Note: the PDK is modified. The flow below ran on ASAP7 with modified .lib files, in which the cells' delays, pin capacitances and power were randomly rescaled. The results are therefore not those of the original ASAP7. The other PDK files (.lef, .gds, wire RC) are unchanged.

### src/rtl/sdrd_pkg.sv
// Shared types and constants for the SDRD serial port controller.
// Imported by the controller and the shift engine.
package sdrd_pkg;

    localparam int CMD_BITS_DEF  = 4;
    localparam int DATA_BITS_DEF = 6;

    localparam logic WIN_BA13 = 1'b0;
    localparam logic WIN_BA12 = 1'b1;

    typedef enum logic [2:0] {
        IDLE,
        CMD,
        DATA,
        DONE,
        ACK,
        WAIT_REL
    } state_t;

    typedef enum logic {
        OWN_CPU,
        OWN_POLL
    } owner_t;

endpackage

### src/rtl/sdrd_shift.sv
// Serial bit engine: bit timer, bit counter, command shift-out,
// data shift-in and sclk/sdo generation for one SDRD frame.
module sdrd_shift
    import sdrd_pkg::*;
#(
    parameter int CMD_BITS  = CMD_BITS_DEF,
    parameter int DATA_BITS = DATA_BITS_DEF,
    parameter int DIV       = 2
) (
    input  logic                 clk,
    input  logic                 rst,
    input  logic                 start,
    input  logic                 run,
    input  logic [CMD_BITS-1:0]  cmd,
    input  logic                 sdrd,
    output logic                 sclk,
    output logic                 sdo,
    output logic                 phase,
    output logic                 cmd_last,
    output logic                 last_bit,
    output logic [DATA_BITS-1:0] rx_data
);

    localparam int TOT = CMD_BITS + DATA_BITS;
    localparam int DW  = $clog2(DIV);
    localparam int BW  = $clog2(TOT);

    logic [DW-1:0]        div_cnt;
    logic [BW-1:0]        bit_cnt;
    logic [CMD_BITS-1:0]  cmd_sr;
    logic [DATA_BITS-1:0] data_sr;
    logic                 in_cmd;

    assign in_cmd   = bit_cnt < BW'(CMD_BITS);
    assign phase    = run & (div_cnt == DW'(DIV - 1));
    assign cmd_last = bit_cnt == BW'(CMD_BITS - 1);
    assign last_bit = bit_cnt == BW'(TOT - 1);
    assign sclk     = run & (div_cnt >= DW'(DIV / 2));
    assign sdo      = run & in_cmd & cmd_sr[CMD_BITS-1];
    assign rx_data  = {data_sr[DATA_BITS-2:0], sdrd};

    // Advance the bit timer; shift command out or data in at each bit end.
    always_ff @(posedge clk) begin
        if (rst) begin
            div_cnt <= '0;
            bit_cnt <= '0;
            cmd_sr  <= '0;
            data_sr <= '0;
        end else if (start) begin
            div_cnt <= '0;
            bit_cnt <= '0;
            cmd_sr  <= cmd;
            data_sr <= '0;
        end else if (run) begin
            if (phase) begin
                div_cnt <= '0;
                bit_cnt <= bit_cnt + 1'b1;
                if (in_cmd) begin
                    cmd_sr <= {cmd_sr[CMD_BITS-2:0], 1'b0};
                end else begin
                    data_sr <= rx_data;
                end
            end else begin
                div_cnt <= div_cnt + 1'b1;
            end
        end
    end

endmodule

### src/rtl/sdrd_serial_ctrl.sv
// SDRD port sequencer: arbitrates host bus and poller, runs one
// serial frame per grant and returns the result to the winner.
module sdrd_serial_ctrl
    import sdrd_pkg::*;
#(
    parameter int CMD_BITS   = CMD_BITS_DEF,
    parameter int DATA_BITS  = DATA_BITS_DEF,
    parameter int DIV        = 2,
    parameter int STARVE_LIM = 3
) (
    input  logic                 clk,
    input  logic                 rst,
    input  logic                 sser_n,
    input  logic                 ba13,
    input  logic                 ba12,
    input  logic [CMD_BITS-1:0]  ba_cmd,
    input  logic                 br_w,
    output logic [DATA_BITS-1:0] cpu_rdata,
    output logic                 cpu_dtack,
    input  logic                 poll_req,
    input  logic [CMD_BITS-1:0]  poll_cmd,
    output logic                 poll_gnt,
    output logic                 poll_done,
    output logic [DATA_BITS-1:0] poll_data,
    output logic                 scs,
    output logic                 sclk,
    output logic                 sdo,
    input  logic                 sdrd,
    output logic                 busy
);

    localparam int SW = $clog2(STARVE_LIM + 1);

    state_t               state;
    owner_t               owner;
    logic                 aband;
    logic [SW-1:0]        starve_cnt;
    logic                 hit;
    logic                 rd_hit;
    logic                 wr_hit;
    logic                 starved;
    logic                 idle;
    logic                 cpu_start;
    logic                 poll_start;
    logic                 start;
    logic                 run;
    logic [CMD_BITS-1:0]  start_cmd;
    logic                 phase;
    logic                 cmd_last;
    logic                 last_bit;
    logic [DATA_BITS-1:0] rx_data;

    assign hit     = ~sser_n & (ba13 == WIN_BA13) & (ba12 == WIN_BA12);
    assign rd_hit  = hit & br_w;
    assign wr_hit  = hit & ~br_w;
    assign starved = starve_cnt == SW'(STARVE_LIM);
    assign idle    = state == IDLE;

    assign cpu_start  = idle & rd_hit & ~(poll_req & starved);
    assign poll_start = idle & poll_req & ~wr_hit & ~cpu_start;
    assign start      = cpu_start | poll_start;
    assign start_cmd  = poll_start ? poll_cmd : ba_cmd;

    assign run  = (state == CMD) | (state == DATA);
    assign scs  = run;
    assign busy = ~idle;

    assign cpu_dtack = (state == ACK) |
                       ((state == DONE) & (owner == OWN_CPU) & ~aband);
    assign poll_done = (state == DONE) & (owner == OWN_POLL);

    sdrd_shift #(
        .CMD_BITS  (CMD_BITS),
        .DATA_BITS (DATA_BITS),
        .DIV       (DIV)
    ) u_shift (
        .clk      (clk),
        .rst      (rst),
        .start    (start),
        .run      (run),
        .cmd      (start_cmd),
        .sdrd     (sdrd),
        .sclk     (sclk),
        .sdo      (sdo),
        .phase    (phase),
        .cmd_last (cmd_last),
        .last_bit (last_bit),
        .rx_data  (rx_data)
    );

    // Starvation counter: counts CPU frames won while the poller waits.
    always_ff @(posedge clk) begin
        if (rst) begin
            starve_cnt <= '0;
        end else if (poll_start) begin
            starve_cnt <= '0;
        end else if (cpu_start & poll_req & ~starved) begin
            starve_cnt <= starve_cnt + 1'b1;
        end
    end

    // Frame sequencing, owner tracking and result capture.
    always_ff @(posedge clk) begin
        if (rst) begin
            state     <= IDLE;
            owner     <= OWN_CPU;
            aband     <= 1'b0;
            poll_gnt  <= 1'b0;
            cpu_rdata <= '0;
            poll_data <= '0;
        end else begin
            poll_gnt <= poll_start;
            if (run & (owner == OWN_CPU) & sser_n) begin
                aband <= 1'b1;
            end
            unique case (state)
                IDLE: begin
                    if (wr_hit) begin
                        state <= ACK;
                    end else if (start) begin
                        state <= CMD;
                        owner <= poll_start ? OWN_POLL : OWN_CPU;
                        aband <= 1'b0;
                    end
                end
                CMD: begin
                    if (phase & cmd_last) begin
                        state <= DATA;
                    end
                end
                DATA: begin
                    if (phase & last_bit) begin
                        state <= DONE;
                        if (owner == OWN_POLL) begin
                            poll_data <= rx_data;
                        end else if (~aband & ~sser_n) begin
                            cpu_rdata <= rx_data;
                        end
                    end
                end
                DONE: begin
                    if ((owner == OWN_CPU) & ~aband) begin
                        state <= WAIT_REL;
                    end else begin
                        state <= IDLE;
                    end
                end
                ACK: begin
                    state <= WAIT_REL;
                end
                WAIT_REL: begin
                    if (sser_n) begin
                        state <= IDLE;
                    end
                end
                default: begin
                    state <= IDLE;
                end
            endcase
        end
    end

endmodule

### config.mk
export PLATFORM = asap7
export DESIGN_NAME = sdrd_serial_ctrl
export DESIGN_NICKNAME = d
export VERILOG_FILES = /design/src/rtl/sdrd_pkg.sv /design/src/rtl/sdrd_shift.sv /design/src/rtl/sdrd_serial_ctrl.sv
export SDC_FILE = /design/constraint.sdc
export NUM_CORES = 1
export LEC_CHECK = 0
export BC_NLDM_LIB_FILES = /design/modified/asap7sc7p5t_AO_RVT_FF_nldm_211120.lib /design/modified/asap7sc7p5t_INVBUF_RVT_FF_nldm_220122.lib /design/modified/asap7sc7p5t_OA_RVT_FF_nldm_211120.lib /design/modified/asap7sc7p5t_SIMPLE_RVT_FF_nldm_211120.lib /design/modified/asap7sc7p5t_SEQ_RVT_FF_nldm_220123.lib
export BUFFER_PORTS_ARGS = -buffer_cell BUFx2_ASAP7_75t_R
export CAP_MARGIN = 20
export CELL_PAD_IN_SITES_DETAIL_PLACEMENT = 0
export CELL_PAD_IN_SITES_GLOBAL_PLACEMENT = 2
export CORE_MARGIN = 2
export CORE_UTILIZATION = 32
export CORNER = BC
export DETAILED_ROUTE_END_ITERATION = 10
export PLACE_DENSITY_LB_ADDON = 0.1
export RECOVER_POWER = 100
export SYNTH_ARGS = -nofsm -noshare
export SYNTH_HDL_FRONTEND = slang
export SYNTH_SLANG_ARGS = --single-unit
### constraint.sdc
# times in ps, capacitances in fF
create_clock -name clk -period 170 [get_ports clk]
set_input_delay 34 -clock clk [delete_from_list [all_inputs] [get_ports clk]]
set_output_delay 34 -clock clk [all_outputs]
set_load 0.5 [all_outputs]
### asap7_excerpts/config.mk
# From asap7/config.mk (excerpt)
# The design's config.mk overrides what is set with ?=.
export DONT_USE_CELLS          = *x1p*_ASAP7* *xp*_ASAP7*
export DONT_USE_CELLS          += SDF* ICG*
export IO_PLACER_H             ?= M4
export IO_PLACER_V             ?= M5
export MIN_ROUTING_LAYER       ?= M2
export MIN_CLK_ROUTING_LAYER   ?= M4
export MAX_ROUTING_LAYER       ?= M7
### asap7_excerpts/tech.lef
# From asap7/lef/asap7_tech_1x_201209.lef (excerpt)
LAYER M2
  TYPE ROUTING ;
  DIRECTION HORIZONTAL ;
  WIDTH 0.018 ;
  PITCH 0.045 0.036 ;
END M2
LAYER M3
  TYPE ROUTING ;
  DIRECTION VERTICAL ;
  PITCH 0.036 ;
  WIDTH 0.018 ;
END M3
LAYER M4
  TYPE ROUTING ;
  DIRECTION HORIZONTAL ;
  PITCH 0.048 ;
  WIDTH 0.024 ;
END M4
LAYER M5
  TYPE ROUTING ;
  DIRECTION VERTICAL ;
  PITCH 0.048 ;
  WIDTH 0.024 ;
END M5
LAYER M6
  TYPE ROUTING ;
  DIRECTION HORIZONTAL ;
  PITCH 0.064 ;
  WIDTH 0.032 ;
END M6
LAYER M7
  TYPE ROUTING ;
  DIRECTION VERTICAL ;
  PITCH 0.064 ;
  WIDTH 0.032 ;
  TYPE ROUTING ;
  DIRECTION VERTICAL ;
END M7
# From asap7/lef/asap7sc7p5t_28_R_1x_220121a.lef (excerpt)
SITE asap7sc7p5t
  CLASS CORE ;
  SIZE 0.054 BY 0.270 ;
END asap7sc7p5t
### asap7_excerpts/setRC.tcl
# From asap7/setRC.tcl (excerpt)
# Resistance in kohm and capacitance in fF, per um of wire. Final timing uses extracted values instead.
set_layer_rc -layer M2 -resistance 4.62311E-02 -capacitance 1.84542E-01
set_layer_rc -layer M3 -resistance 3.63251E-02 -capacitance 1.53955E-01
set_layer_rc -layer M4 -resistance 2.03083E-02 -capacitance 1.89434E-01
set_layer_rc -layer M5 -resistance 1.93005E-02 -capacitance 1.71593E-01
set_layer_rc -layer M6 -resistance 1.18619E-02 -capacitance 1.76146E-01
set_layer_rc -layer M7 -resistance 1.25311E-02 -capacitance 1.47030E-01
set_wire_rc -signal -resistance 3.23151E-02 -capacitance 1.73323E-01
set_wire_rc -clock -resistance 5.13971E-02 -capacitance 1.44549E-01
### asap7_excerpts/modified/cells.lib
/* Modified .lib (not the original ASAP7 values) */
/* Excerpt of the modified library that the flow read. It holds, for a selection of cell families,
   the type with the most total area after synthesis of run 1. Some cells of the worst setup path
   after synthesis of run 1 are included. Delay tables are given for some arcs of that path, cut to
   the rows and columns near its slews and loads. Of an arc's conditions, only those that set its
   delay on the path are kept. The other tables are samples, cut to their first index points. All
   files have the units and conditions of the first. Other cells, attributes and tables are omitted.
   */
/* /design/modified/asap7sc7p5t_AO_RVT_FF_nldm_211120.lib (modified) */
library (asap7sc7p5t_AO_RVT_FF_nldm_211120) {
  delay_model : table_lookup;
  capacitive_load_unit (1,ff);
  leakage_power_unit : "1pW";
  time_unit : "1ps";
  voltage_unit : "1V";
  nom_voltage : 0.77;
  lu_table_template (delay_template_7x7_x1) {
    variable_1 : input_net_transition;
    variable_2 : total_output_net_capacitance;
  }
  cell (AO21x1_ASAP7_75t_R) {
    area : 0.08748;
    leakage_power () {
      value : 80.3748;
    }
    pin (Y) {
      direction : output;
      function : "(A1 * A2) + (B)";
      timing () {
        related_pin : "A1";
        timing_sense : positive_unate;
        timing_type : combinational;
        cell_rise (delay_template_7x7_x1) {
          index_1 ("5, 10, 20");
          index_2 ("0.72, 1.44");
          values ( \
            "7.99858, 9.47414", \
            "8.5681, 10.0461", \
            "9.51106, 11.0161" \
          );
        }
      }
    }
    pin (A1) {
      direction : input;
      capacitance : 0.843211;
    }
    pin (A2) {
      direction : input;
      capacitance : 0.862475;
    }
    pin (B) {
      direction : input;
      capacitance : 0.86287;
    }
  }
}
/* /design/modified/asap7sc7p5t_INVBUF_RVT_FF_nldm_220122.lib (modified) */
library (asap7sc7p5t_INVBUF_RVT_FF_nldm_211120) {
  lu_table_template (delay_template_7x7_x1) {
    variable_1 : input_net_transition;
    variable_2 : total_output_net_capacitance;
  }
  cell (BUFx2_ASAP7_75t_R) {
    area : 0.0729;
    leakage_power () {
      value : 66.9735;
    }
    pin (Y) {
      direction : output;
      function : "A";
    }
    pin (A) {
      direction : input;
      capacitance : 0.698221;
    }
  }
  cell (BUFx6f_ASAP7_75t_R) {
    area : 0.1458;
    pin (Y) {
      direction : output;
      function : "A";
      timing () {
        related_pin : "A";
        timing_sense : positive_unate;
        timing_type : combinational;
        cell_fall (delay_template_7x7_x1) {
          index_1 ("5, 10, 20");
          index_2 ("2.88, 5.76, 11.52, 23.04");
          values ( \
            "8.04685, 9.17217, 11.0633, 14.418", \
            "9.22192, 10.339, 12.244, 15.592", \
            "11.344, 12.4784, 14.3485, 17.6946" \
          );
        }
      }
    }
    pin (A) {
      direction : input;
      capacitance : 1.61312;
    }
  }
  cell (INVx1_ASAP7_75t_R) {
    area : 0.04374;
    leakage_power () {
      value : 22.5052;
    }
    pin (Y) {
      direction : output;
      function : "!A";
      timing () {
        related_pin : "A";
        timing_sense : negative_unate;
        timing_type : combinational;
        cell_rise (delay_template_7x7_x1) {
          index_1 ("5, 10, 20");
          index_2 ("0.72, 1.44, 2.88");
          values ( \
            "3.29476, 4.54755, 7.0007", \
            "4.23236, 5.61434, 8.05645", \
            "5.55926, 7.39494, 10.2876" \
          );
        }
      }
    }
    pin (A) {
      direction : input;
      capacitance : 0.909342;
    }
  }
}
/* /design/modified/asap7sc7p5t_OA_RVT_FF_nldm_211120.lib (modified) */
library (asap7sc7p5t_OA_RVT_FF_nldm_211120) {
  lu_table_template (delay_template_7x7_x1) {
    variable_1 : input_net_transition;
    variable_2 : total_output_net_capacitance;
  }
  power_lut_template (power_template_7x7_x1) {
    variable_1 : input_transition_time;
    variable_2 : total_output_net_capacitance;
  }
  cell (OA211x2_ASAP7_75t_R) {
    area : 0.11664;
    leakage_power () {
      value : 123.054;
    }
    pin (Y) {
      direction : output;
      function : "(A1 * B * C) + (A2 * B * C)";
      timing () {
        related_pin : "B";
        timing_sense : positive_unate;
        timing_type : combinational;
        when : "(A1 * !A2 * C)";
        cell_rise (delay_template_7x7_x1) {
          index_1 ("5, 10, 20");
          index_2 ("1.44, 2.88, 5.76");
          values ( \
            "16.9875, 19.4302, 23.4903", \
            "17.854, 20.2959, 24.3579", \
            "19.6688, 22.1111, 26.1697" \
          );
        }
      }
      internal_power () {
        related_pin : "C";
        when : "(!A1 * A2 * B)";
        rise_power (power_template_7x7_x1) {
          index_1 ("5, 10");
          index_2 ("1.44, 2.88, 5.76");
          values ( \
            "0.273314, 0.280459, 0.291456", \
            "0.27078, 0.277683, 0.288775" \
          );
        }
      }
    }
    pin (A1) {
      direction : input;
      capacitance : 0.665634;
    }
    pin (A2) {
      direction : input;
      capacitance : 0.701615;
    }
    pin (B) {
      direction : input;
      capacitance : 0.537531;
    }
    pin (C) {
      direction : input;
      capacitance : 0.550131;
    }
  }
}
/* /design/modified/asap7sc7p5t_SIMPLE_RVT_FF_nldm_211120.lib (modified) */
library (asap7sc7p5t_SIMPLE_RVT_FF_nldm_250407) {
  lu_table_template (delay_template_7x7) {
    variable_1 : input_net_transition;
    variable_2 : total_output_net_capacitance;
  }
  power_lut_template (power_template_7x7) {
    variable_1 : input_transition_time;
    variable_2 : total_output_net_capacitance;
  }
  cell (AND3x1_ASAP7_75t_R) {
    area : 0.08748;
    cell_leakage_power : 60.6134;
    leakage_power () {
      value : 60.6134;
    }
    pin (Y) {
      direction : output;
      function : "(A * B * C)";
      timing () {
        related_pin : "A";
        timing_sense : positive_unate;
        timing_type : combinational;
        cell_rise (delay_template_7x7) {
          index_1 ("5, 10");
          index_2 ("0.72, 1.44");
          values ( \
            "13.1482, 15.2851", \
            "14.1964, 16.3214" \
          );
        }
      }
    }
    pin (A) {
      direction : input;
      capacitance : 0.685988;
    }
    pin (B) {
      direction : input;
      capacitance : 0.643069;
    }
    pin (C) {
      direction : input;
      capacitance : 0.677688;
    }
  }
  cell (NAND2x1_ASAP7_75t_R) {
    area : 0.08748;
    cell_leakage_power : 57.688;
    leakage_power () {
      value : 57.688;
    }
    pin (Y) {
      direction : output;
      function : "(!A) + (!B)";
      timing () {
        related_pin : "B";
        timing_sense : negative_unate;
        timing_type : combinational;
        cell_rise (delay_template_7x7) {
          index_1 ("5, 10");
          index_2 ("0.72, 1.44, 2.88");
          values ( \
            "3.48858, 4.65477, 6.87523", \
            "4.37017, 5.55318, 7.77851" \
          );
        }
      }
      internal_power () {
        related_pin : "B";
        rise_power (power_template_7x7) {
          index_1 ("5, 10, 20");
          index_2 ("0.72, 1.44, 2.88");
          values ( \
            "0.352229, 0.3851, 0.415177", \
            "0.321254, 0.349773, 0.382945", \
            "0.310303, 0.327364, 0.350253" \
          );
        }
      }
    }
    pin (A) {
      direction : input;
      capacitance : 1.03582;
    }
    pin (B) {
      direction : input;
      capacitance : 1.03733;
    }
  }
  cell (NOR2x1_ASAP7_75t_R) {
    area : 0.08748;
    cell_leakage_power : 29.8174;
    leakage_power () {
      value : 29.8174;
    }
    pin (Y) {
      direction : output;
      function : "(!A * !B)";
      timing () {
        related_pin : "A";
        timing_sense : negative_unate;
        timing_type : combinational;
        cell_rise (delay_template_7x7) {
          index_1 ("5, 10, 20");
          index_2 ("0.72, 1.44, 2.88");
          values ( \
            "6.86443, 8.7756, 12.5136", \
            "8.09743, 10.0696, 13.8263", \
            "9.68593, 12.0373, 16.2116" \
          );
        }
      }
    }
    pin (A) {
      direction : input;
      capacitance : 1.1657;
    }
    pin (B) {
      direction : input;
      capacitance : 1.18148;
    }
  }
  cell (OR2x2_ASAP7_75t_R) {
    area : 0.08748;
    cell_leakage_power : 64.0794;
    leakage_power () {
      value : 64.0794;
    }
    pin (Y) {
      direction : output;
      function : "(A) + (B)";
    }
    pin (A) {
      direction : input;
      capacitance : 0.809508;
    }
    pin (B) {
      direction : input;
      capacitance : 0.806579;
    }
  }
  cell (OR4x2_ASAP7_75t_R) {
    area : 0.11664;
    pin (Y) {
      direction : output;
      function : "(A) + (B) + (C) + (D)";
      timing () {
        related_pin : "D";
        timing_sense : positive_unate;
        timing_type : combinational;
        cell_fall (delay_template_7x7) {
          index_1 ("10, 20, 40");
          index_2 ("2.88, 5.76, 11.52");
          values ( \
            "31.4065, 36.0179, 43.5742", \
            "32.6956, 37.3102, 44.8723", \
            "35.0127, 39.6319, 47.2059" \
          );
        }
      }
    }
    pin (A) {
      direction : input;
      capacitance : 0.926304;
    }
    pin (B) {
      direction : input;
      capacitance : 0.865698;
    }
    pin (C) {
      direction : input;
      capacitance : 0.862473;
    }
    pin (D) {
      direction : input;
      capacitance : 0.887898;
    }
  }
  cell (XNOR2x1_ASAP7_75t_R) {
    area : 0.17496;
    pin (Y) {
      direction : output;
      function : "(A * B) + (!A * !B)";
      timing () {
        related_pin : "A";
        timing_sense : positive_unate;
        timing_type : combinational;
        when : "B";
        cell_fall (delay_template_7x7) {
          index_1 ("20, 40, 80");
          index_2 ("1.44, 2.88");
          values ( \
            "14.717, 17.0879", \
            "17.797, 20.2077", \
            "22.0328, 24.5204" \
          );
        }
      }
    }
    pin (A) {
      direction : input;
      capacitance : 2.3369;
    }
    pin (B) {
      direction : input;
      capacitance : 2.36194;
    }
  }
  cell (XNOR2x2_ASAP7_75t_R) {
    area : 0.16038;
    cell_leakage_power : 158.996;
    leakage_power () {
      value : 158.996;
    }
    pin (Y) {
      direction : output;
      function : "(A * B) + (!A * !B)";
    }
    pin (A) {
      direction : input;
      capacitance : 1.50431;
    }
    pin (B) {
      direction : input;
      capacitance : 1.40993;
    }
  }
}
/* /design/modified/asap7sc7p5t_SEQ_RVT_FF_nldm_220123.lib (modified) */
library (asap7sc7p5t_SEQ_RVT_FF_nldm_220123) {
  lu_table_template (delay_template_7x7) {
    variable_1 : input_net_transition;
    variable_2 : total_output_net_capacitance;
  }
  power_lut_template (passive_power_template_7x1) {
    variable_1 : input_transition_time;
  }
  cell (DFFHQNx1_ASAP7_75t_R) {
    area : 0.2916;
    leakage_power () {
      value : 179.331;
    }
    pin (QN) {
      direction : output;
      function : "IQN";
      timing () {
        related_pin : "CLK";
        timing_sense : non_unate;
        timing_type : rising_edge;
        cell_fall (delay_template_7x7) {
          index_1 ("5, 10");
          index_2 ("5.76, 11.52");
          values ( \
            "45.383, 58.6828", \
            "46.7586, 60.0452" \
          );
        }
      }
    }
    pin (CLK) {
      direction : input;
      capacitance : 0.50635;
      internal_power () {
        when : "(!D * !QN)";
        fall_power (passive_power_template_7x1) {
          index_1 ("5, 10, 20");
          values ( \
            "0.766435, 0.760248, 0.754742" \
          );
        }
      }
    }
    pin (D) {
      direction : input;
      capacitance : 0.602709;
    }
    ff (IQN,IQNN) {
      clocked_on : "CLK";
      next_state : "!D";
    }
  }
}
The following results are with the modified .lib, not the original.
Word level (Yosys, flattened, before mapping):

Cells that the tools add are included.

* register bits: 34
* latch bits: 0
* memory bits (writable): 0
* bits in read-only memories: 0
* input port bits: 16
* word-level logic and storage cells: 98
* memories kept: 0

* $add $sub $neg: 3
* $mul: 0
* div/mod/pow operators: 0
* magnitude comparators: 2
* equal/unequal tests: 12
* shift operators: 0
* mux-type cells: 18
* bitwise gates (word level): 39
* reductions and logical operators: 13

Operators with widths (count)
* AND 1 bit: 25
* two-way mux 4 bit: 5
* two-way mux 3 bit: 6
* one-hot mux 3 bit (6 select lines): 1
* AND reduction 3 bit: 4
* NOT 1 bit: 11
* AND reduction 4 bit: 2
* equality test 3 x 2 -> 1 bit, second input constant: 2
* equality test 3 bit, second input constant: 2
* two-way mux 1 bit: 6
* nonzero test 2 bit: 3
* adder 4 x 1 -> 4 bit, second input constant: 1
* equality test 4 x 2 -> 1 bit, second input constant: 1
* equality test 4 bit, second input constant: 1
* < comparator 4 x 3 -> 1 bit, second input constant: 1
* inequality test 2 x 1 -> 1 bit, second input constant: 2
* OR reduction 2 bit: 2
* equality test 3 x 1 -> 1 bit, second input constant: 1
* logical NOT 3 bit: 1
* inequality test 3 x 2 -> 1 bit, second input constant: 1
* OR 1 bit: 3
* adder 2 x 1 -> 2 bit, second input constant: 1
* equality test 2 bit, second input constant: 1
* inequality test 2 bit, second input constant: 1
* other kinds (3): 3

Longest topological paths before layout:

Gate-level depths: netlist of run 1.

* depth after elaboration: 12
* gate-level depth with buffers: 7

Hierarchy:

A second synthesis of run 1 with hierarchy kept.

* cells, all modules: 218
* area, all modules: 26.696 µm²

By module, submodules not included
* sdrd_serial_ctrl: instances 1, cells each 135, area each 16.359 µm², seq. area each 5.832 µm²
* sdrd_shift: instances 1, cells each 83, area each 10.337 µm², seq. area each 4.082 µm²

Least setup slack after synthesis of run 1:

Ideal clock, no wire load.

* path kind: register to register
* start point: reg state[1]
* end point: reg poll_data[2]
* library setup time: 13.5 ps
* data arrival time: 165.9 ps
* required time: 156.5 ps
* path slack: -9.4 ps
* stages on the path, launching flop included: 7
* buffers on the path: 1
* cell sequence: DFFHQNx1 -> XNOR2x1 -> OR4x2 -> OR4x2 -> BUFx6f -> NAND2x1 -> OA211x2

* word-level cells in the longest chain between the ends: 5
* elaborated cells on any way between the ends: 6
* classes of those cells: eq/ne (2); bitwise (3); reduce/logical (1)

RTL lines
* from (decl): RTL line sdrd_serial_ctrl.sv:34 `state_t state;`
* from (signal assigned): RTL line sdrd_serial_ctrl.sv:105 `state <= IDLE;`
* from (signal assigned): RTL line sdrd_serial_ctrl.sv:119 `state <= ACK;`
* from (signal assigned): RTL line sdrd_serial_ctrl.sv:121 `state <= CMD;`
* equality test 3 x 1 -> 1 bit / equality test 3 x 2 -> 1 bit (equally long branches): RTL line sdrd_serial_ctrl.sv:64, sdrd_serial_ctrl.sv:116
* OR 1 bit: RTL line sdrd_serial_ctrl.sv:64 `assign run = (state == CMD) | (state == DATA);`
* AND 1 bit: RTL line sdrd_shift.sv:35 `assign phase = run & (div_cnt == DW'(DIV - 1));`
* AND 1 bit: RTL line sdrd_serial_ctrl.sv:132 `if (phase & last_bit) begin`
* AND reduction 3 bit (no source line) *
* to (signal assigned): RTL line sdrd_serial_ctrl.sv:135 `poll_data <= rx_data;`
* to (decl): RTL line sdrd_serial_ctrl.sv:24 `output logic [DATA_BITS-1:0] poll_data,`

Mark *: on every way between the ends. The rest lies on a longest branch, timed or not.
A chain may end at the register's enable or synchronous reset.

Final worst setup path of run 1:

* start point: reg state[1]
* end point: out sdo

* word-level cells in the longest chain between the ends: 4
* elaborated cells on any way between the ends: 5
* classes of those cells: eq/ne (2); bitwise (3)

RTL lines
* equality test 3 x 1 -> 1 bit / equality test 3 x 2 -> 1 bit (equally long branches): RTL line sdrd_serial_ctrl.sv:64
* OR 1 bit *: RTL line sdrd_serial_ctrl.sv:64
* AND 1 bit * (2 in series): RTL line sdrd_shift.sv:39 `assign sdo = run & in_cmd & cmd_sr[CMD_BITS-1];`
* to (decl): RTL line sdrd_serial_ctrl.sv:27 `output logic sdo,`

Marks and branches as above.

The excerpt's cells in the synthesized netlist of run 1:

Instances and area
* DFFHQNx1: count 34, area 9.914 µm²
* OA211x2: count 23, area 2.683 µm²
* NAND2x1: count 26, area 2.274 µm²
* INVx1: count 38, area 1.662 µm²
* AND3x1: count 11, area 0.962 µm²
* AO21x1: count 10, area 0.875 µm²
* XNOR2x2: count 4, area 0.642 µm²
* OR2x2: count 6, area 0.525 µm²
* BUFx2: count 6, area 0.437 µm²
* BUFx6f: count 3, area 0.437 µm²
* OR4x2: count 2, area 0.233 µm²
* NOR2x1: count 2, area 0.175 µm²
* XNOR2x1: count 1, area 0.175 µm²
* types not in the excerpt (12): count 40, area 4.199 µm²
* all cells: count 206, area 25.194 µm²

Worst setup path after synthesis of run 1, arc by arc:

Ideal clock, no wire load.

* path kind: register to register
* launch clock arrival: 0.0 ps

Arcs
* DFFHQNx1: pins CLK->QN, edges rise->fall, input transition 0.0 ps, load capacitance 6.82 fF, cell delay 46.5 ps, output arrival 46.5 ps
* XNOR2x1: pins A->Y, edges fall->fall, input transition 38.8 ps, load capacitance 2.53 fF, cell delay 19.4 ps, output arrival 65.9 ps
* OR4x2: pins D->Y, edges fall->fall, input transition 15.5 ps, load capacitance 4.45 fF, cell delay 34.6 ps, output arrival 100.5 ps
* OR4x2: pins C->Y, edges fall->fall, input transition 17.6 ps, load capacitance 3.68 fF, cell delay 33.5 ps, output arrival 134.0 ps
* BUFx6f: pins A->Y, edges fall->fall, input transition 15.9 ps, load capacitance 8.36 fF, cell delay 12.4 ps, output arrival 146.5 ps
* NAND2x1: pins B->Y, edges fall->rise, input transition 7.4 ps, load capacitance 0.54 fF, cell delay 3.6 ps, output arrival 150.1 ps
* OA211x2: pins B->Y, edges rise->rise, input transition 6.3 ps, load capacitance 0.60 fF, cell delay 15.8 ps, output arrival 165.9 ps

* data arrival time: 165.9 ps
* required time: 156.5 ps
* path slack: -9.4 ps

The following results are with the modified .lib, not the original.
==> results of run 1 <==
-- area by class of cell --
cell class	count	area, um^2
clock inverter	3	0.204
sequential	34	9.93
fill	426	44.5
inverter	38	1.69
timing repair buffer	54	4.52
tap	64	1.87
clock buffer	5	0.365
multi-input combinational	125	12.9
-- kinds of logic (layout without fill, tap and decap cells) --
| logic type | Yosys count | in the layout | share of synthesized area |
|---|---|---|---|
| AO/OA/AOI/OAI | 49 | 49 | 0.211 |
| XOR/XNOR | 6 | 6 | 0.0388 |
| buffers and inverters | 47 | 100 | 0.101 |
| flip-flops | 34 | 34 | 0.394 |
| AND/OR/NAND/NOR | 70 | 70 | 0.256 |
-- worst register-to-register path: stages (launching register included) --
cell	delay (ps)
DFFHQNx2	46
XNOR2x1	17
BUFx3	10
OR4x2	29
OR4x2	29
BUFx6f	11
NAND2x1	8
OA211x2	16
-- cell usage in the layout (no fill, tap or decap), drive strengths merged --
master and count:
BUF 59, INV 41, DFFHQN 34, NAND2 26, OA211 23, AND3 11
AO21 10, OA21 8, AND2 8, OR3 7, OR2 6, XNOR2 5
AOI21 4, OR4 4, AND5 3, OAI21 3, NOR2 2, OR5 2
XOR2 1, AO32 1, AND4 1
-- worst min-delay path by stage --
| stage | endpoint | slack [ps] | cells after the start |
|---|---|---|---|
| global placement | u_shift.cmd_sr[0]$_SDFFE_PP0P_ | 40 | 2 |
| detailed placement | u_shift.cmd_sr[0]$_SDFFE_PP0P_ | 40 | 2 |
| floorplan | u_shift.cmd_sr[0]$_SDFFE_PP0P_ | 28 | 1 |
| CTS | u_shift.cmd_sr[0]$_SDFFE_PP0P_ | 8 | 2 |
| finish | u_shift.cmd_sr[0]$_SDFFE_PP0P_ | 9 | 2 |
| global route | u_shift.cmd_sr[0]$_SDFFE_PP0P_ | 8 | 2 |
-- routing by layer --
metal | global-route usage | up-vias | share of wire
M4 | 0.0190 | 30 | 0.070
M6 | 0 | 0 | 0
M3 | 0.0759 | 83 | 0.44
M2 | 0.0892 | 1000 | 0.43
M5 | 0.0153 | 0 | 0.051
M1 | - | 790 | -
M7 | 0 | - | 0
-- stage by stage --
step / TNS, ps / util
CTS: -21.3 / 0.411
detailed placement: 0 / 0.394
finish: -31.1 / 0.414
floorplan: -29.4 / -
global route: -96.2 / 0.414
global placement: 0 / 0.394
-- flip-flops by register name, indices dropped and copies added (netlist names) --
register	cells
cpu_rdata	6
poll_data	6
u_shift.data_sr	5
u_shift.bit_cnt	4
u_shift.cmd_sr	4
state	3
starve_cnt	2
aband	1
owner	1
poll_gnt	1
u_shift.div_cnt	1
-- power breakdown --
group / switching (uW) / leakage [uW] / internal, uW
logic: 255 / 0.0135 / 426
registers: 34.7 / 0.00669 / 387
clock network: 117 / 0.000257 / 68.9
total: 407 / 0.0204 / 882
-- repair_timing --
item / in CTS / in global routing
endpoints found under the setup margin: 4 / 21
hold buffers: 0 / 0
pin swaps: 4 / 2
gates resized for setup: 4 / 5
setup buffers: 7 / 0
==> impl_results.md, run 1 <==
* Initial DRC Count at 60
* Non-Filler Instances at 323
* Routed length on M3 at 241 um
* Synth Flop Type: DFFHQNx1
* Net count after synthesis at 222
* Worst vdd ir at 8380 uV
* FMAX at 5690 MHz
* Worst clock skew at 3.07 ps
* Most common cell in the netlist: INVx1
* RSZ-0062 raised after global routing: true
* Reg clk slew, reported paths at 19 ps
* CP max FO at 5
* Placed Cells at 308
* Register area share after synthesis at 0.394
* Final period util at 1.03
* Critical path launch point type: register
* CP Buf/Inv Count at 2
* Ant diodes at 0
* Max Root-Sink Buffers at 2
* Critical path depth at 5
* Mapped cell area at 25.2 um^2
* R2r endpoint: poll_data[3]$_SDFFE_PP0P_
* Via count at 1,903
* DRT antenna net count at 0
* First-pass GRT wire length at 868 um
* Die area at 166 um^2
* Vertical die dimension at 12.9 um
* Crit path max-delay family: flip-flops
* Critical Path End: sdo
* Status: finished with violations
* HP Class: in -> reg
* Cell taking the most area after synthesis: DFFHQNx1
* Pin count of the biggest net entering global routing at 23
* GRT Util Overall at 0.0407
* Slew Limit Fails at 0
* Core Footprint at 76.0 um^2
* Die X at 12.9 um
* FF-to-FF path depth at 7
* Commonest cells in the synthesized netlist: INVx1 (38), DFFHQNx1 (34), NAND2x1 (26), OA211x2 (23), AND3x1 (11)
* Synth async-reset ratio at 0
* IO buf count at 34
* Pwr Total at 1290 uW
* Placed inst area at 30.0 um^2
* CTS buffer count at 5
* CP max stage cell: DFFHQNx2
* CTS Sinks at 34
* WL/cell at 1.68 um
* Skew-Pair Late Insertion Delay at 27 ps
* Top-Level Pins at 35
* DR WL M4 at 38 um
* Share of the synthesized area in the top cell type at 0.394
* Yosys Warn Count at 1
* Layout Area Growth over Synthesis at 25.1%
* Final Hold Fails at 0
* Crit path cell chain: BUFx6f, XOR2x2, AND2x4, AND3x1, BUFx3
* Failing checks: negative setup slack
* Worst Setup SP: state[1]$_SDFFE_PP0P_
* Leakage at 0.0204 uW
* Layout cell share with drive strength beyond 1 at 0.467
* Flop2flop setup slack at -2 ps
* Final Hold Slack at 9.43 ps
* Number of distinct library cells after synthesis at 25
* Final worst slack at -5.64 ps
* RR Startpoint: state[1]$_SDFFE_PP0P_
* Root Buffer: BUFx2
* Worst EP arrival at 142 ps
* Post-route minimum period at 176 ps
* Yosys reg bits at 34
* Worst EP required at 136 ps
* Largest cells by area after synthesis: DFFHQNx1 (39%), OA211x2 (11%), NAND2x1 (9.0%)
* CTS tree: built
* DRT Pass-1 Iters at 4
* DP Wirelength at 408 um
* Post-Syn Area per Cell at 0.122 um^2
* Design Area, Final at 31.5 um^2
* H-tree levels at 2
* Wire length on M2 at 235 um
* NumNets Final at 274
* Starting Density at 0.331
* Rows at 32
* Worst-margin pin slew at 32.0 ps
* Residual DRC at 0
* Vias in the first global route at 1,835
* Grt total ovfl at 0
* HP Start: rst
* Final WL at 544 um
* Setup CP Type: reg -> out
* Largest stage delay, worst path at 46 ps
* Slew HR at 0.900
* PwrDens at 40,900 mW/mm^2
* Kind of end point of the critical path: primary output
* Mapped Cells at 206
* Place WS at 5.57 ps
* Final Wtd Congestion at 0.522
* Max Cap Violations at 0
* Setup-failing EPs final at 11
* Vias/cell at 5.89
No activity file was read; power rests on OpenSTA's default activity.
==> run 2: changes to the inputs <==
--- a/config.mk
+++ b/config.mk
@@ -16,6 +16,7 @@
 export DETAILED_ROUTE_END_ITERATION = 10
 export PLACE_DENSITY_LB_ADDON = 0.1
 export RECOVER_POWER = 100
+export REMOVE_ABC_BUFFERS = 1
 export SYNTH_ARGS = -nofsm -noshare
 export SYNTH_HDL_FRONTEND = slang
 export SYNTH_SLANG_ARGS = --single-unit
The following results are with the modified .lib, not the original.
==> run 2 against run 1 <==
  * The run still ends with negative setup slack unresolved
  * Total power up 0.16%
  * Clock skew down 0.21 ps
  * Worst setup slack better by 3.4 ps
  * Worst hold slack better by 0.81 ps
  * Critical path depth unchanged
  * Final area about the same
  * Via count down 1.7%
==> impl_results.md, run 2 (same netlist as run 1, synthesis figures left out) <==
* Status: finished with violations
* Failing checks: negative setup slack
* Final period util at 1.01
* Worst EP arrival at 138 ps
* NumNets Final at 276
* Layout Utilization at 0.414
* Die X at 12.9 um
* Setup-failing EPs final at 3
* FF-to-FF path depth at 8
* Leakage at 0.0204 uW
* Vias in the first global route at 1,800
* Final Wtd Congestion at 0.511
* H-tree levels at 2
* First-pass GRT wire length at 871 um
* HP Class: in -> reg
* Slew Limit Fails at 0
* Vertical die dimension at 12.9 um
* RR Startpoint: state[0]$_SDFFE_PP0P_
* Starting Density at 0.331
* Commonest non-fill, non-tap cells in the layout: BUFx2 (41), INVx1 (37), DFFHQNx1 (34)
* Root Buffer: BUFx2
* Total negative slack at -6.22 ps
* Placed Cells at 308
* Routed length on M3 at 254 um
* Final Hold Slack at 10.2 ps
* FMAX at 5810 MHz
* Final Hold Fails at 0
* Ant diodes at 0
* Setup CP Type: reg -> out
* Layout Area Growth over Synthesis at 25.0%
* Max Root-Sink Buffers at 2
* PwrDens at 41,000 mW/mm^2
* Largest regs: cpu_rdata x6, poll_data x6, u_shift.data_sr x5
* Final WL at 538 um
* Flop2flop setup slack at 0.2 ps
* Rows at 32
* Residual DRC at 0
* RSZ-0062 raised after global routing: true
* Wire length on M2 at 224 um
* Hold depth at 2
* IO buf count at 34
* Core Footprint at 76.0 um^2
* Kind of end point of the critical path: primary output
* Grt total ovfl at 0
* Worst-margin pin slew at 37.3 ps
* Worst clock skew at 2.86 ps
* Final worst slack at -2.25 ps
* CP max FO at 4
* DP Wirelength at 413 um
* CTS buffer count at 5
* Via count at 1,870
* Filler Cell Count at 426
* CTS tree: built
* Slew HR at 0.883
* Commonest non-fill, non-tap cell in the layout: BUFx2
* DR top layer: M5
* Reg clk slew, reported paths at 17 ps
* GRT Util Overall at 0.0409
* CTS Sinks at 34
* Initial DRC Count at 38
* Critical path launch point type: register
* Vias/cell at 5.75
* Pin count of the biggest net entering global routing at 23
* DR WL M4 at 38 um
* Post-route minimum period at 172 ps
* R2r endpoint: poll_data[4]$_SDFFE_PP0P_
* WL/cell at 1.66 um
* DRT Pass-1 Iters at 4
* Skew-Pair Late Insertion Delay at 27 ps
* Layout cell share with drive strength beyond 1 at 0.456
* Max Cap Violations at 0
* DRT antenna net count at 0
* Hold EP: u_shift.cmd_sr[0]$_SDFFE_PP0P_
* Worst EP required at 136 ps
* HP Start: rst
* Worst vdd ir at 7100 uV
* Non-Filler Instances at 325
* Top-Level Pins at 35
* Die area at 166 um^2
## run 2: through the flow
stage               area (um^2)  worst slack (ps)  power [uW]
floorplan                  24.3             -25.1         858
global placement           29.9              3.57        1020
detailed placement         29.9              2.77        1010
CTS                        31.3             -3.08        1300
global route               31.5             -6.84        1330
finish                     31.5             -2.25        1290
## run 2: cell type report
cell class	instances	area, um^2	area share
Timing Repair Buffer	56	4.51	0.143
Sequential cell	34	9.91	0.315
Clock buffer	7	0.583	0.0185
Clock inverter	1	0.0437	0.00139
Tap cell	64	1.87	0.0593
Multi-Input combinational cell	125	12.9	0.409
Inverter	38	1.69	0.0537
## run 2: report_power, final
part | internal [uW] | switching [uW]
clock | 98.3 | 107
sequential | 387 | 28.0
combinational | 411 | 261
## run 2: worst max-delay path by stage
| stage | startpoint | end | slack [ps] | depth (start not counted) |
|---|---|---|---|---|
| floorplan | state[0]$_SDFFE_PP0P_ | cpu_rdata[0]$_SDFFE_PP0P_ | -25 | 5 |
| global placement | state[0]$_SDFFE_PP0P_ | poll_data[4]$_SDFFE_PP0P_ | 4 | 5 |
| detailed placement | state[0]$_SDFFE_PP0P_ | poll_data[4]$_SDFFE_PP0P_ | 3 | 5 |
| CTS | state[1]$_SDFFE_PP0P_ | sdo | -3 | 5 |
| global route | state[0]$_SDFFE_PP0P_ | sclk | -7 | 6 |
| finish | state[1]$_SDFFE_PP0P_ | cpu_dtack | -2 | 5 |
## run 2: routing by layer
metal	up-vias	GRT usage
M3	67	0.0807
M2	987	0.0865
M7	-	0
M5	0	0.0128
M4	22	0.0190
M1	794	-
M6	0	0
## run 2: worst max-delay path: stages (launching register included)
cell and delay, ps:
DFFHQNx1 42, BUFx3 14, INVx1 9, AND3x1 19, AO32x1 16, BUFx2 10
## run 2: what timing repair did
item / in CTS / in global routing
hold buffers: 0 / 0
endpoints found under the hold margin: 0 / 0
setup endpoints to repair: 3 / 18
resized for setup: 3 / 4
setup buffers: 8 / 1
pin swaps: 5 / 3
